===== src/rtl/mux2_arb.sv =====
// Two-requester round-robin arbiter feeding a single registered valid/ready output slot.
// One transfer per cycle; the output register refills in the same cycle it drains.
module mux2_arb #(
    parameter int unsigned WIDTH = 8
) (
    input  logic             clk,
    input  logic             rst,
    input  logic             req0_valid,
    input  logic [WIDTH-1:0] req0_data,
    output logic             req0_ready,
    input  logic             req1_valid,
    input  logic [WIDTH-1:0] req1_data,
    output logic             req1_ready,
    output logic             out_valid,
    output logic [WIDTH-1:0] out_data,
    output logic             out_sel,
    input  logic             out_ready
);

    logic             out_valid_q, out_valid_d;
    logic [WIDTH-1:0] out_data_q, out_data_d;
    logic             out_sel_q, out_sel_d;
    logic             last_q, last_d;

    logic             load_en;
    logic             gnt_any;
    logic             gnt_idx;
    logic             accept;
    logic [WIDTH-1:0] gnt_data;

    // The output slot can take new data when empty or when it empties this cycle.
    assign load_en = !out_valid_q || out_ready;

    always_comb begin
        gnt_any = req0_valid | req1_valid;
        gnt_idx = 1'b0;
        unique case ({req1_valid, req0_valid})
            2'b01:   gnt_idx = 1'b0;
            2'b10:   gnt_idx = 1'b1;
            2'b11:   gnt_idx = !last_q;
            default: gnt_idx = 1'b0;
        endcase
    end

    // Readies depend only on valids, priority and the output slot, never on payload.
    assign req0_ready = !rst && load_en && gnt_any && !gnt_idx;
    assign req1_ready = !rst && load_en && gnt_any && gnt_idx;
    assign accept     = req0_ready | req1_ready;
    assign gnt_data   = gnt_idx ? req1_data : req0_data;

    always_comb begin
        out_valid_d = out_valid_q;
        out_data_d  = out_data_q;
        out_sel_d   = out_sel_q;
        last_d      = last_q;
        if (accept) begin
            out_valid_d = 1'b1;
            out_data_d  = gnt_data;
            out_sel_d   = gnt_idx;
            last_d      = gnt_idx;
        end else if (out_valid_q && out_ready) begin
            out_valid_d = 1'b0;
        end
    end

    // last resets to 1 so requester 0 wins the first contention.
    always_ff @(posedge clk or posedge rst) begin
        if (rst) begin
            out_valid_q <= 1'b0;
            out_data_q  <= '0;
            out_sel_q   <= 1'b0;
            last_q      <= 1'b1;
        end else begin
            out_valid_q <= out_valid_d;
            out_data_q  <= out_data_d;
            out_sel_q   <= out_sel_d;
            last_q      <= last_d;
        end
    end

    assign out_valid = out_valid_q;
    assign out_data  = out_data_q;
    assign out_sel   = out_sel_q;

endmodule


===== config.mk =====
export PLATFORM = ihp-sg13g2
export DESIGN_NAME = mux2_arb
export DESIGN_NICKNAME = d
export VERILOG_FILES = /design/src/rtl/mux2_arb.sv
export SDC_FILE = /design/constraint.sdc
export NUM_CORES = 1
export LEC_CHECK = 0
export BUFFER_PORTS_ARGS = -buffer_cell sg13g2_buf_2
export CAP_MARGIN = 40
export CORE_AREA = 24 24 87 90
export CTS_BUF_LIST = sg13g2_buf_8
export CTS_CLUSTER_SIZE = 7
export DETAILED_ROUTE_END_ITERATION = 10
export DIE_AREA = 0 0 111 114
export HOLD_SLACK_MARGIN = 0.15
export PLACE_DENSITY = 0.53
export SLEW_MARGIN = 20
export SYNTH_ARGS = -nofsm -noshare
export SYNTH_HDL_FRONTEND = slang
export SYNTH_SLANG_ARGS = --single-unit

===== constraint.sdc =====
create_clock -name clk -period 1.7 [get_ports clk]
set_input_delay 0.17 -clock clk [delete_from_list [all_inputs] [get_ports clk]]
set_output_delay 0.17 -clock clk [all_outputs]
set_load 0.05 [all_outputs]

* Yosys cells after proc, flatten, opt, wreduce, memory -nomap -nowiden *
Index checks and enable logic that the tools add are counted.

cells by class
  add/sub/neg operators = 0
  $mul = 0
  div/mod/pow operators = 0
  order comparisons = 0
  eq/ne operators = 2
  shift operators = 0
  muxes and demuxes = 4
  bitwise gates (word level) = 2
  reduce and logical (&&, ||, !) cells = 11

operator list
  kind                  count
  $mux W8               1
  $logic_and A1 B1 Y1   5
  $eq A2 B2 Y1 const B  2
  $logic_not A1 Y1      4
  $mux W1               2
  $or A1 B1 Y1          2
  $pmux W1 S2           1
  $reduce_bool A2 Y1    1
  $logic_or A1 B1 Y1    1

storage, ports and cells
  register bits after elaboration = 11
  latch bits = 0
  memory bits (writable) = 0
  memory bits (read-only) = 0
  input bits = 21
  output and inout port bits = 12
  word-level logic and storage cells = 23
  memories kept = 0

* Depth between registers and ports, before layout *
Gate-level depths: netlist (run 1).

  depth in word-level cells = 7
  mapped depth = 5
  depth with buffers taken out = 4

* Worst setup path after synthesis (run 1) *
Ideal clock, no wire load.

  path kind = reg-to-output
  start point = register out_valid_q, in the netlist out_valid
  end point = output port req1_ready
  data arrival time = 943 ps
  required time = 1530 ps
  slack = 587 ps
  stages on the path, launching flop included = 5
  path buffers = 0
  cell sequence = dfrbpq_1 > nor2b_1 > nor3_1 > inv_1 > nor2_1

on the way
  word-level cells in the longest chain between the ends = 5

RTL lines
  item                              RTL line  text
  start, declared                   20        logic out_valid_q, out_valid_d;
  start signal, assigned            74        out_valid_q <= out_valid_d;
  $logic_not A1 Y1                  32        assign load_en = !out_valid_q || out_ready;
  $logic_or A1 B1 Y1                32
  $logic_and A1 B1 Y1 (3 in a row)  47        assign req1_ready = !rst && load_en && gnt_any && gnt_idx;
  end, declared                     13        output logic req1_ready,

No other way between the ends.

* Worst setup path after layout (run 1) *
  start point = register last_q
  end point = output port req0_ready

on the way
  word-level cells in the longest chain between the ends = 4

RTL lines
  item                    RTL line  text
  start, declared         23        logic last_q, last_d;
  start signal, assigned  77        last_q <= last_d;
  $logic_not A1 Y1        40        2'b11: gnt_idx = !last_q;
  $pmux W1 S2             37        unique case ({req1_valid, req0_valid})
  $logic_not A1 Y1        46        assign req0_ready = !rst && load_en && gnt_any && !gnt_idx;
  $logic_and A1 B1 Y1     46
  end, declared           10        output logic req0_ready,

No other way between the ends.

==> results.cfg, run 1 <==
[placement]
hpwl_mm = 2.04
io_buffer_count = 32
gp_congestion = 0.544

[die]
die_area_um2 = 12700
die_h_um = 114
die_w_um = 111
core-area_um2 = 3800
tap_cells = 0
start_util_pct = 26.1
pin_count = 33
core.rowCount = 16

[logic_synthesis]
synth_nets = 64
postSynthAreaPerCell_um2 = 23.1
ys_ff_latch = 11
syn-instance-count = 43
ys_types = 14
synth_area_um2 = 994
yosysWarningCount = 1
synth_seq_area_share_pct = 54.2

[sta]
max-slew-margin-rel_pct = 83.4
hold_slack_ns = 0.267
fin_crit_sh_pct = 76.9
setup_viol = 0
slew_violations = 0
finalCriticalPeriod_ns = 1.31
finalSetupTns_ns = 0
grt_setup_unrepaired = no
worst_slew_pin_slew_ns = 0.417
fanout_violations = 0
max_clock_freq_mhz = 765
finalClockSkew_ns = 0.00101
final_hold_viol_count = 0

[grt]
grt_max_degree = 9
grt_pass1_vias = 490
grt_overflow = 0
antenna_found_initial = 0
grt_pass1_wl_mm = 3.51
grt_util_all_layers_pct = 2.74

[clocking]
cts_htree_levels = 1
post-cts-setup-buffers = 0
clk_latency_ns = 0.12
ctsHoldBuffers = 0
root_buffer = buf_8
clk_path_buf_depth = 2
clk_pin_slew_ns = 0.03
cts-resized-gates = 0
cts_made_buffers = 3
cts.sink_count = 11
cts_tree = done

[worst_setup_path]
path_class = reg -> out
cp.required_ns = 1.53
reg2reg_depth = 4
cp-end-kind = output port
worstPathArrival_ns = 1.14
crit_fanout = 8
cp-start-kind = flop

[outcome]
status = completed

[route]
finalWirelength_mm = 2.32
via_per_inst = 5.27
first_pass_iters = 3
antenna_left = 0
drt-wirelength-per-cell_um = 28.6
drc = 0
via_count = 427
first_iter_violations = 15

[final_layout]
final_common_cell = buf_2
final_nets = 103
n_antenna_cell = 0
layout-drive-gt1-share_pct = 48.1
areaGrowthSynthToFinish_pct = 35.9
regArea_um2 = 539
nFillCells = 250
multi_input_area_um2 = 399
layout_common_cells = buf_2 (32), mux2_1 (14), dfrbpq_1 (11)

[worst_hold_path]
min_path_type = in -> reg
hold_depth = 3

[power]
p_int_mw = 0.633
netSwitchingPower_mw = 0.209
power.total_mw = 0.842
leakagePower_nw = 162
pwr-share-clk_pct = 23.0
max-vdd-ir-drop_v = 0.00371
combPwrFrac_pct = 25.9
power_density_nw_per_um2 = 623
p_sw_share_pct = 24.8
seqPwrFrac_pct = 51.1

[flow_run]
cap_violations = 0
-- cell usage after synthesis (all sizes together) --
cell type  instances  area [µm²]
nor3               1        9.07
o21ai              2        18.1
mux2              17         314
buf                2        38.1
inv                3        18.1
and2               1        9.07
dfrbpq            11         539
nor2               3        21.8
nand2b             1        9.07
nor2b              1        9.07
or2                1        9.07
-- worst paths after layout --
check                      slack (ns)                start                      end
max in group asynchronous        1.08                  rst  out_data[6]$_DFFE_PP0P_
min reg2reg                      0.30  out_sel$_DFFE_PP0P_      out_sel$_DFFE_PP0P_
min                              0.27                  rst    out_valid$_DFFE_PP0P_
max reg2reg                      0.52   last_q$_DFFE_PP1P_  out_data[5]$_DFFE_PP0P_
max                              0.39   last_q$_DFFE_PP1P_               req0_ready
min in group asynchronous        0.38                  rst    out_valid$_DFFE_PP0P_
-- state kept, by name (all words and copies together), names as in the netlist --
signal and count:
out_data 8, out_valid 1, last_q 1, out_sel 1
-- cells by family after synthesis --
family,share of synthesized area [%]
AOI/OAI and AO/OA,1.82
and+or+nand+nor,6.75
buffers and inverters,5.66
DFF,54.2
muxes,31.6
-- power by group through the flow --
stage                     combinational [mW]  sequential, mW  clock [mW]
after floorplan                       0.0765           0.510           0
after global placement                 0.221           0.432           0
after detailed placement               0.222           0.433           0
after CTS                              0.222           0.431       0.198
after global routing                   0.234           0.436       0.209
final                                  0.218           0.430       0.194
-- worst max-delay path, cell delays in order (launching register included) --
cell      delay, ns
dfrbpq_1       0.18
o21ai_1        0.28
buf_1          0.27
and2_1         0.14
buf_2          0.15
-- metrics by stage --
stage          setup WS [ns]  cells  utilization (%)  cell area (µm²)
2_1_floorplan          0.587     43                -              994
5_1_grt                0.224     81             35.5             1350
3_3_place_gp           0.468     77             33.5             1280
3_5_place_dp           0.459     77             33.5             1280
4_1_cts                0.361     81             35.5             1350
6_report               0.392     81             35.5             1350
-- routing by layer --
layer   GRT usage [%]  vias up  routed length, µm
Metal1              -      232                  -
Metal2           5.98      189               1080
Metal3           5.09        6               1230
Metal4              0        0                  5
Metal5              0        -                  0
-- final cells by class --
class,count,share of cell area (%)
flip-flops and latches,11,39.9
multi-input cells,27,29.5
repair buffers,36,23.6
clock buffers,3,5.23
inverters,3,1.34
clock inverters,1,0.403
Power figures use the tool's default switching activity.
==> run 2: changes to the inputs <==
clock period = 1.28 ns   (was 1.7 ns; I/O delays follow)
==> run 2 against run 1 <==
Net effect:
- global-route usage is 0.16 points lower
- highest routed layer is now Metal3
- power up 32%
- sequential cell count stayed put
==> results.cfg, run 2 (synthesized netlist as in run 1, its figures left out) <==
[power]
netSwitchingPower_mw = 0.273
max-vdd-ir-drop_v = 0.00447
combPwrFrac_pct = 25.9
power_density_nw_per_um2 = 820
p_sw_share_pct = 24.5
pwr-share-clk_pct = 22.8
seqPwrFrac_pct = 51.4
leakagePower_nw = 161
p_int_mw = 0.842

[worst_setup_path]
cp-end-kind = output port
worstPathArrival_ns = 0.91
crit_end = req0_ready
timing.rr.end = last_q$_DFFE_PP1P_
setup.worst_path.start = last_q$_DFFE_PP1P_
path_class = reg -> out
reg2reg_depth = 4
cp-start-kind = flop
cp.required_ns = 1.15
r2r_setup_slack_ns = 0.27
r2r_start = out_valid$_DFFE_PP0P_
crit_fanout = 8

[die]
core.rowCount = 16
die_w_um = 111
tap_cells = 0
start_util_pct = 26.1
die_h_um = 114
die_area_um2 = 12700
pin_count = 33
core-area_um2 = 3800

[sta]
finalCriticalPeriod_ns = 1.04
grt_setup_unrepaired = no
max_clock_freq_mhz = 965
finalSetupTns_ns = 0
max-slew-margin-rel_pct = 91.9
finalClockSkew_ns = 0.00120
setup_viol = 0
fanout_violations = 0
fin_crit_sh_pct = 80.9
worst_slew_pin_slew_ns = 0.202
slew_violations = 0
final_hold_viol_count = 0
hold_slack_ns = 0.232

[grt]
grt_overflow = 0
grt_pass1_wl_mm = 3.43
grt_max_degree = 9
grt_pass1_vias = 488
grt_util_all_layers_pct = 2.58
antenna_found_initial = 0

[final_layout]
final_common_cell = buf_2
layout.cells.non_filler = 82
layout-drive-gt1-share_pct = 47.6
final_nets = 104
areaGrowthSynthToFinish_pct = 36.7
layout_common_cells = buf_2 (32), mux2_1 (14), dfrbpq_1 (11)
n_antenna_cell = 0
largest_register_ffs = 8

[clocking]
clk_path_buf_depth = 2
cts-resized-gates = 0
ctsHoldBuffers = 0
cts.sink_count = 11
cts_tree = done
cts_made_buffers = 3
cts_htree_levels = 1
post-cts-setup-buffers = 0
root_buffer = buf_8
clk_pin_slew_ns = 0.03
clk_latency_ns = 0.12

[placement]
io_buffer_count = 32
gp_congestion = 0.539
hpwl_mm = 1.96
dp_cells = 78

[route]
wl_metal3_mm = 1.23
antenna_left = 0
wirelength_metal2_mm = 1.05
drc = 0
finalWirelength_mm = 2.28
via_count = 415
via_per_inst = 5.06
first_pass_iters = 2
drt-wirelength-per-cell_um = 27.7
first_iter_violations = 5
wl_metal4_um = 0

[flow_run]
cap_violations = 0

[worst_hold_path]
min_path_type = in -> reg
worstHoldStart = out_ready

[outcome]
status = completed
## run 2: cell count changes in the layout (fill, tap and decap cells not counted)
cell | before | now
buf_1 | 4 | 5
## run 2: cell type report
class | instances | area, µm²
clock buffers | 3 | 70.8
multi-input cells | 27 | 399
inverters | 3 | 18.1
clock inverters | 1 | 5.44
fillers | 246 | 2440
repair buffers | 37 | 327
flip-flops and latches | 11 | 539
## run 2: worst min path at each step
stage	cells past startpoint	end	slack (ns)
2_1_floorplan	2	out_valid$_DFFE_PP0P_	0.27
5_1_grt	3	out_valid$_DFFE_PP0P_	0.25
4_1_cts	3	out_valid$_DFFE_PP0P_	0.23
3_5_place_dp	2	out_sel$_DFFE_PP0P_	0.30
3_3_place_gp	2	out_sel$_DFFE_PP0P_	0.29
6_report	3	out_valid$_DFFE_PP0P_	0.23
## run 2: routing by layer
metal   part of all wire, %  up-vias  track usage (%)
Metal5                    0        -                0
Metal4                    0        0                0
Metal3                   54        0             4.89
Metal2                   46      182             5.48
Metal1                    -      233                -
## run 2: critical path, stage by stage, from the launching register on
cell	delay, ns
dfrbpq_1	0.18
o21ai_1	0.11
buf_1	0.22
and2_1	0.14
buf_2	0.14
## run 2: metrics by stage
stage	setup slack, ns	cell area [µm²]	util, %	power, mW
finish	0.244	1360	35.7	1.11
global route	0.131	1360	35.7	1.17
CTS	0.221	1360	35.7	1.13
detailed placement	0.252	1280	33.7	0.871
global placement	0.287	1280	33.7	0.870
floorplan	0.209	994	-	0.779
## run 2: power groups by stage
stage	sequential [mW]	combinational (mW)	clock (mW)
global placement	0.576	0.294	0
floorplan	0.678	0.102	0
global route	0.579	0.310	0.276
detailed placement	0.576	0.295	0
finish	0.573	0.288	0.254
CTS	0.574	0.296	0.258
==> run 3: changes to the inputs <==
PLACE_DENSITY = 0.55   (was 0.53)
clock period = 0.85 ns   (was 1.28 ns; I/O delays follow)
==> run 3 against run 2 <==
Net effect:
- the flow now finishes with violations (setup timing)
- largest cell class is now buffers
- combinational power increased by 79%
- register-to-register slack got worse by 0.34 ns
- clock skew about the same
- critical endpoint is now out_valid$_DFFE_PP0P_
- largest power group unchanged
- first-iteration DRC count increased to 3.0 times the previous value
==> results.cfg, run 3 (synthesized netlist as in run 1, its figures left out) <==
[die]
die_h_um = 114
tap_cells = 0
pin_count = 33
start_util_pct = 26.1
die_area_um2 = 12700
core.rowCount = 16
core-area_um2 = 3800
die_w_um = 111

[sta]
grt_setup_unrepaired = yes
max-slew-margin-rel_pct = 94.8
worst_slew_pin_slew_ns = 0.130
hold_slack_ns = 0.203
finalClockSkew_ns = 0.00138
slew_violations = 0
max_clock_freq_mhz = 1080
fanout_violations = 0
fin_ws_ns = -0.0735
finalCriticalPeriod_ns = 0.924
fin_crit_sh_pct = 109
setup_viol = 8
final_hold_viol_count = 0

[final_layout]
areaGrowthSynthToFinish_pct = 62.6
layout.cells.non_filler = 99
final_common_cell = buf_2
fin_util_pct = 42.5
largest_register_ffs = 8
layout_common_cells = buf_2 (33), buf_1 (15), mux2_1 (14)
n_antenna_cell = 0
layout-drive-gt1-share_pct = 53.5
final_nets = 121

[power]
leakagePower_nw = 148
power_density_nw_per_um2 = 1090
max-vdd-ir-drop_v = 0.00417

[grt]
grt_util_all_layers_pct = 2.77
grt_pass1_vias = 511
grt_pass1_wl_mm = 3.47
antenna_found_initial = 0
grt_max_degree = 9
grt_overflow = 0

[placement]
io_buffer_count = 32
dp_cells = 79
place_ws_ns = -0.0121
hpwl_mm = 2.01
gp_congestion = 0.526

[worst_hold_path]
min_path_type = in -> reg

[flow_run]
cap_violations = 0

[route]
via_per_inst = 4.84
via_count = 479
drt-wirelength-per-cell_um = 25.6
finalWirelength_mm = 2.53
wl_metal3_mm = 1.22
wirelength_metal2_mm = 1.31
first_pass_iters = 3
antenna_left = 0
first_iter_violations = 15
wl_metal4_um = 3
drc = 0

[worst_setup_path]
path_class = reg -> reg
worstPathArrival_ns = 0.94
crit_fanout = 2
cp.required_ns = 0.86
cp-start-kind = flop
cp-end-kind = flop

[clocking]
clk_latency_ns = 0.12
ctsHoldBuffers = 0
cts.sink_count = 11
cts_htree_levels = 1
root_buffer = buf_8
clk_path_buf_depth = 2
cts_tree = done
cts_made_buffers = 3
clk_pin_slew_ns = 0.03

[outcome]
violations = setup timing
status = finished, violations left
-- run 3: cell count changes in the layout (fill, tap and decap cells not counted), sizes merged --
| cell | change |
|---|---|
| buf | +17 |
-- run 3: path summary, 6_finish.rpt --
| path | slack, ns | endpoint | cells past startpoint | start |
|---|---|---|---|---|
| worst max-delay path | -0.07 | out_valid$_DFFE_PP0P_ | 9 | out_valid$_DFFE_PP0P_ |
| worst min-delay path | 0.20 | out_valid$_DFFE_PP0P_ | 3 | rst |
| worst max register to register | -0.07 | out_valid$_DFFE_PP0P_ | 9 | out_valid$_DFFE_PP0P_ |
| worst min register to register | 0.31 | out_sel$_DFFE_PP0P_ | 2 | out_sel$_DFFE_PP0P_ |
| max in group asynchronous | 0.38 | out_data[4]$_DFFE_PP0P_ | 3 | rst |
| min in group asynchronous | 0.28 | out_valid$_DFFE_PP0P_ | 2 | rst |
-- run 3: power breakdown --
part	switching, mW	internal (mW)	total [mW]
combinational	0.279	0.236	0.515
clock	0.124	0.263	0.387
sequential	0.0340	0.832	0.866
total	0.437	1.33	1.77
-- run 3: through the flow --
step           instance area [µm²]  power (mW)  TNS [ns]
5_1_grt                       1620        1.84     -1.17
6_report                      1620        1.77    -0.448
3_5_place_dp                  1320        1.33   -0.0122
4_1_cts                       1510        1.75    -0.344
2_1_floorplan                 1020        1.18    -0.202
3_3_place_gp                  1320        1.32  -0.00393
-- run 3: critical path, cell delays in order (launching register included) --
cell,delay [ns]
dfrbpq_2,0.18
nor2b_2,0.11
buf_1,0.08
buf_1,0.06
buf_1,0.07
buf_1,0.07
buf_1,0.06
buf_1,0.06
buf_1,0.06
or2_1,0.06
-- run 3: metal layers --
metal	part of all wire (%)	global-route usage (%)
Metal4	0.12	0
Metal5	0	0
Metal3	48	5.00
Metal2	52	6.21
-- run 3: repair_timing --
item,4_1_cts,5_1_grt
cloned,0,0
pin swaps,2,4
setup buffers,4,13
gates resized for setup,11,3
setup endpoints to repair,3,12
-- run 3: layout make-up --
type	instances	area, µm²
timing repair buffer	54	562
multi-input combinational	27	415
clock buffer	3	70.8
sequential	11	543
clock inverter	1	5.44
fill	245	2190
inverter	3	20.0
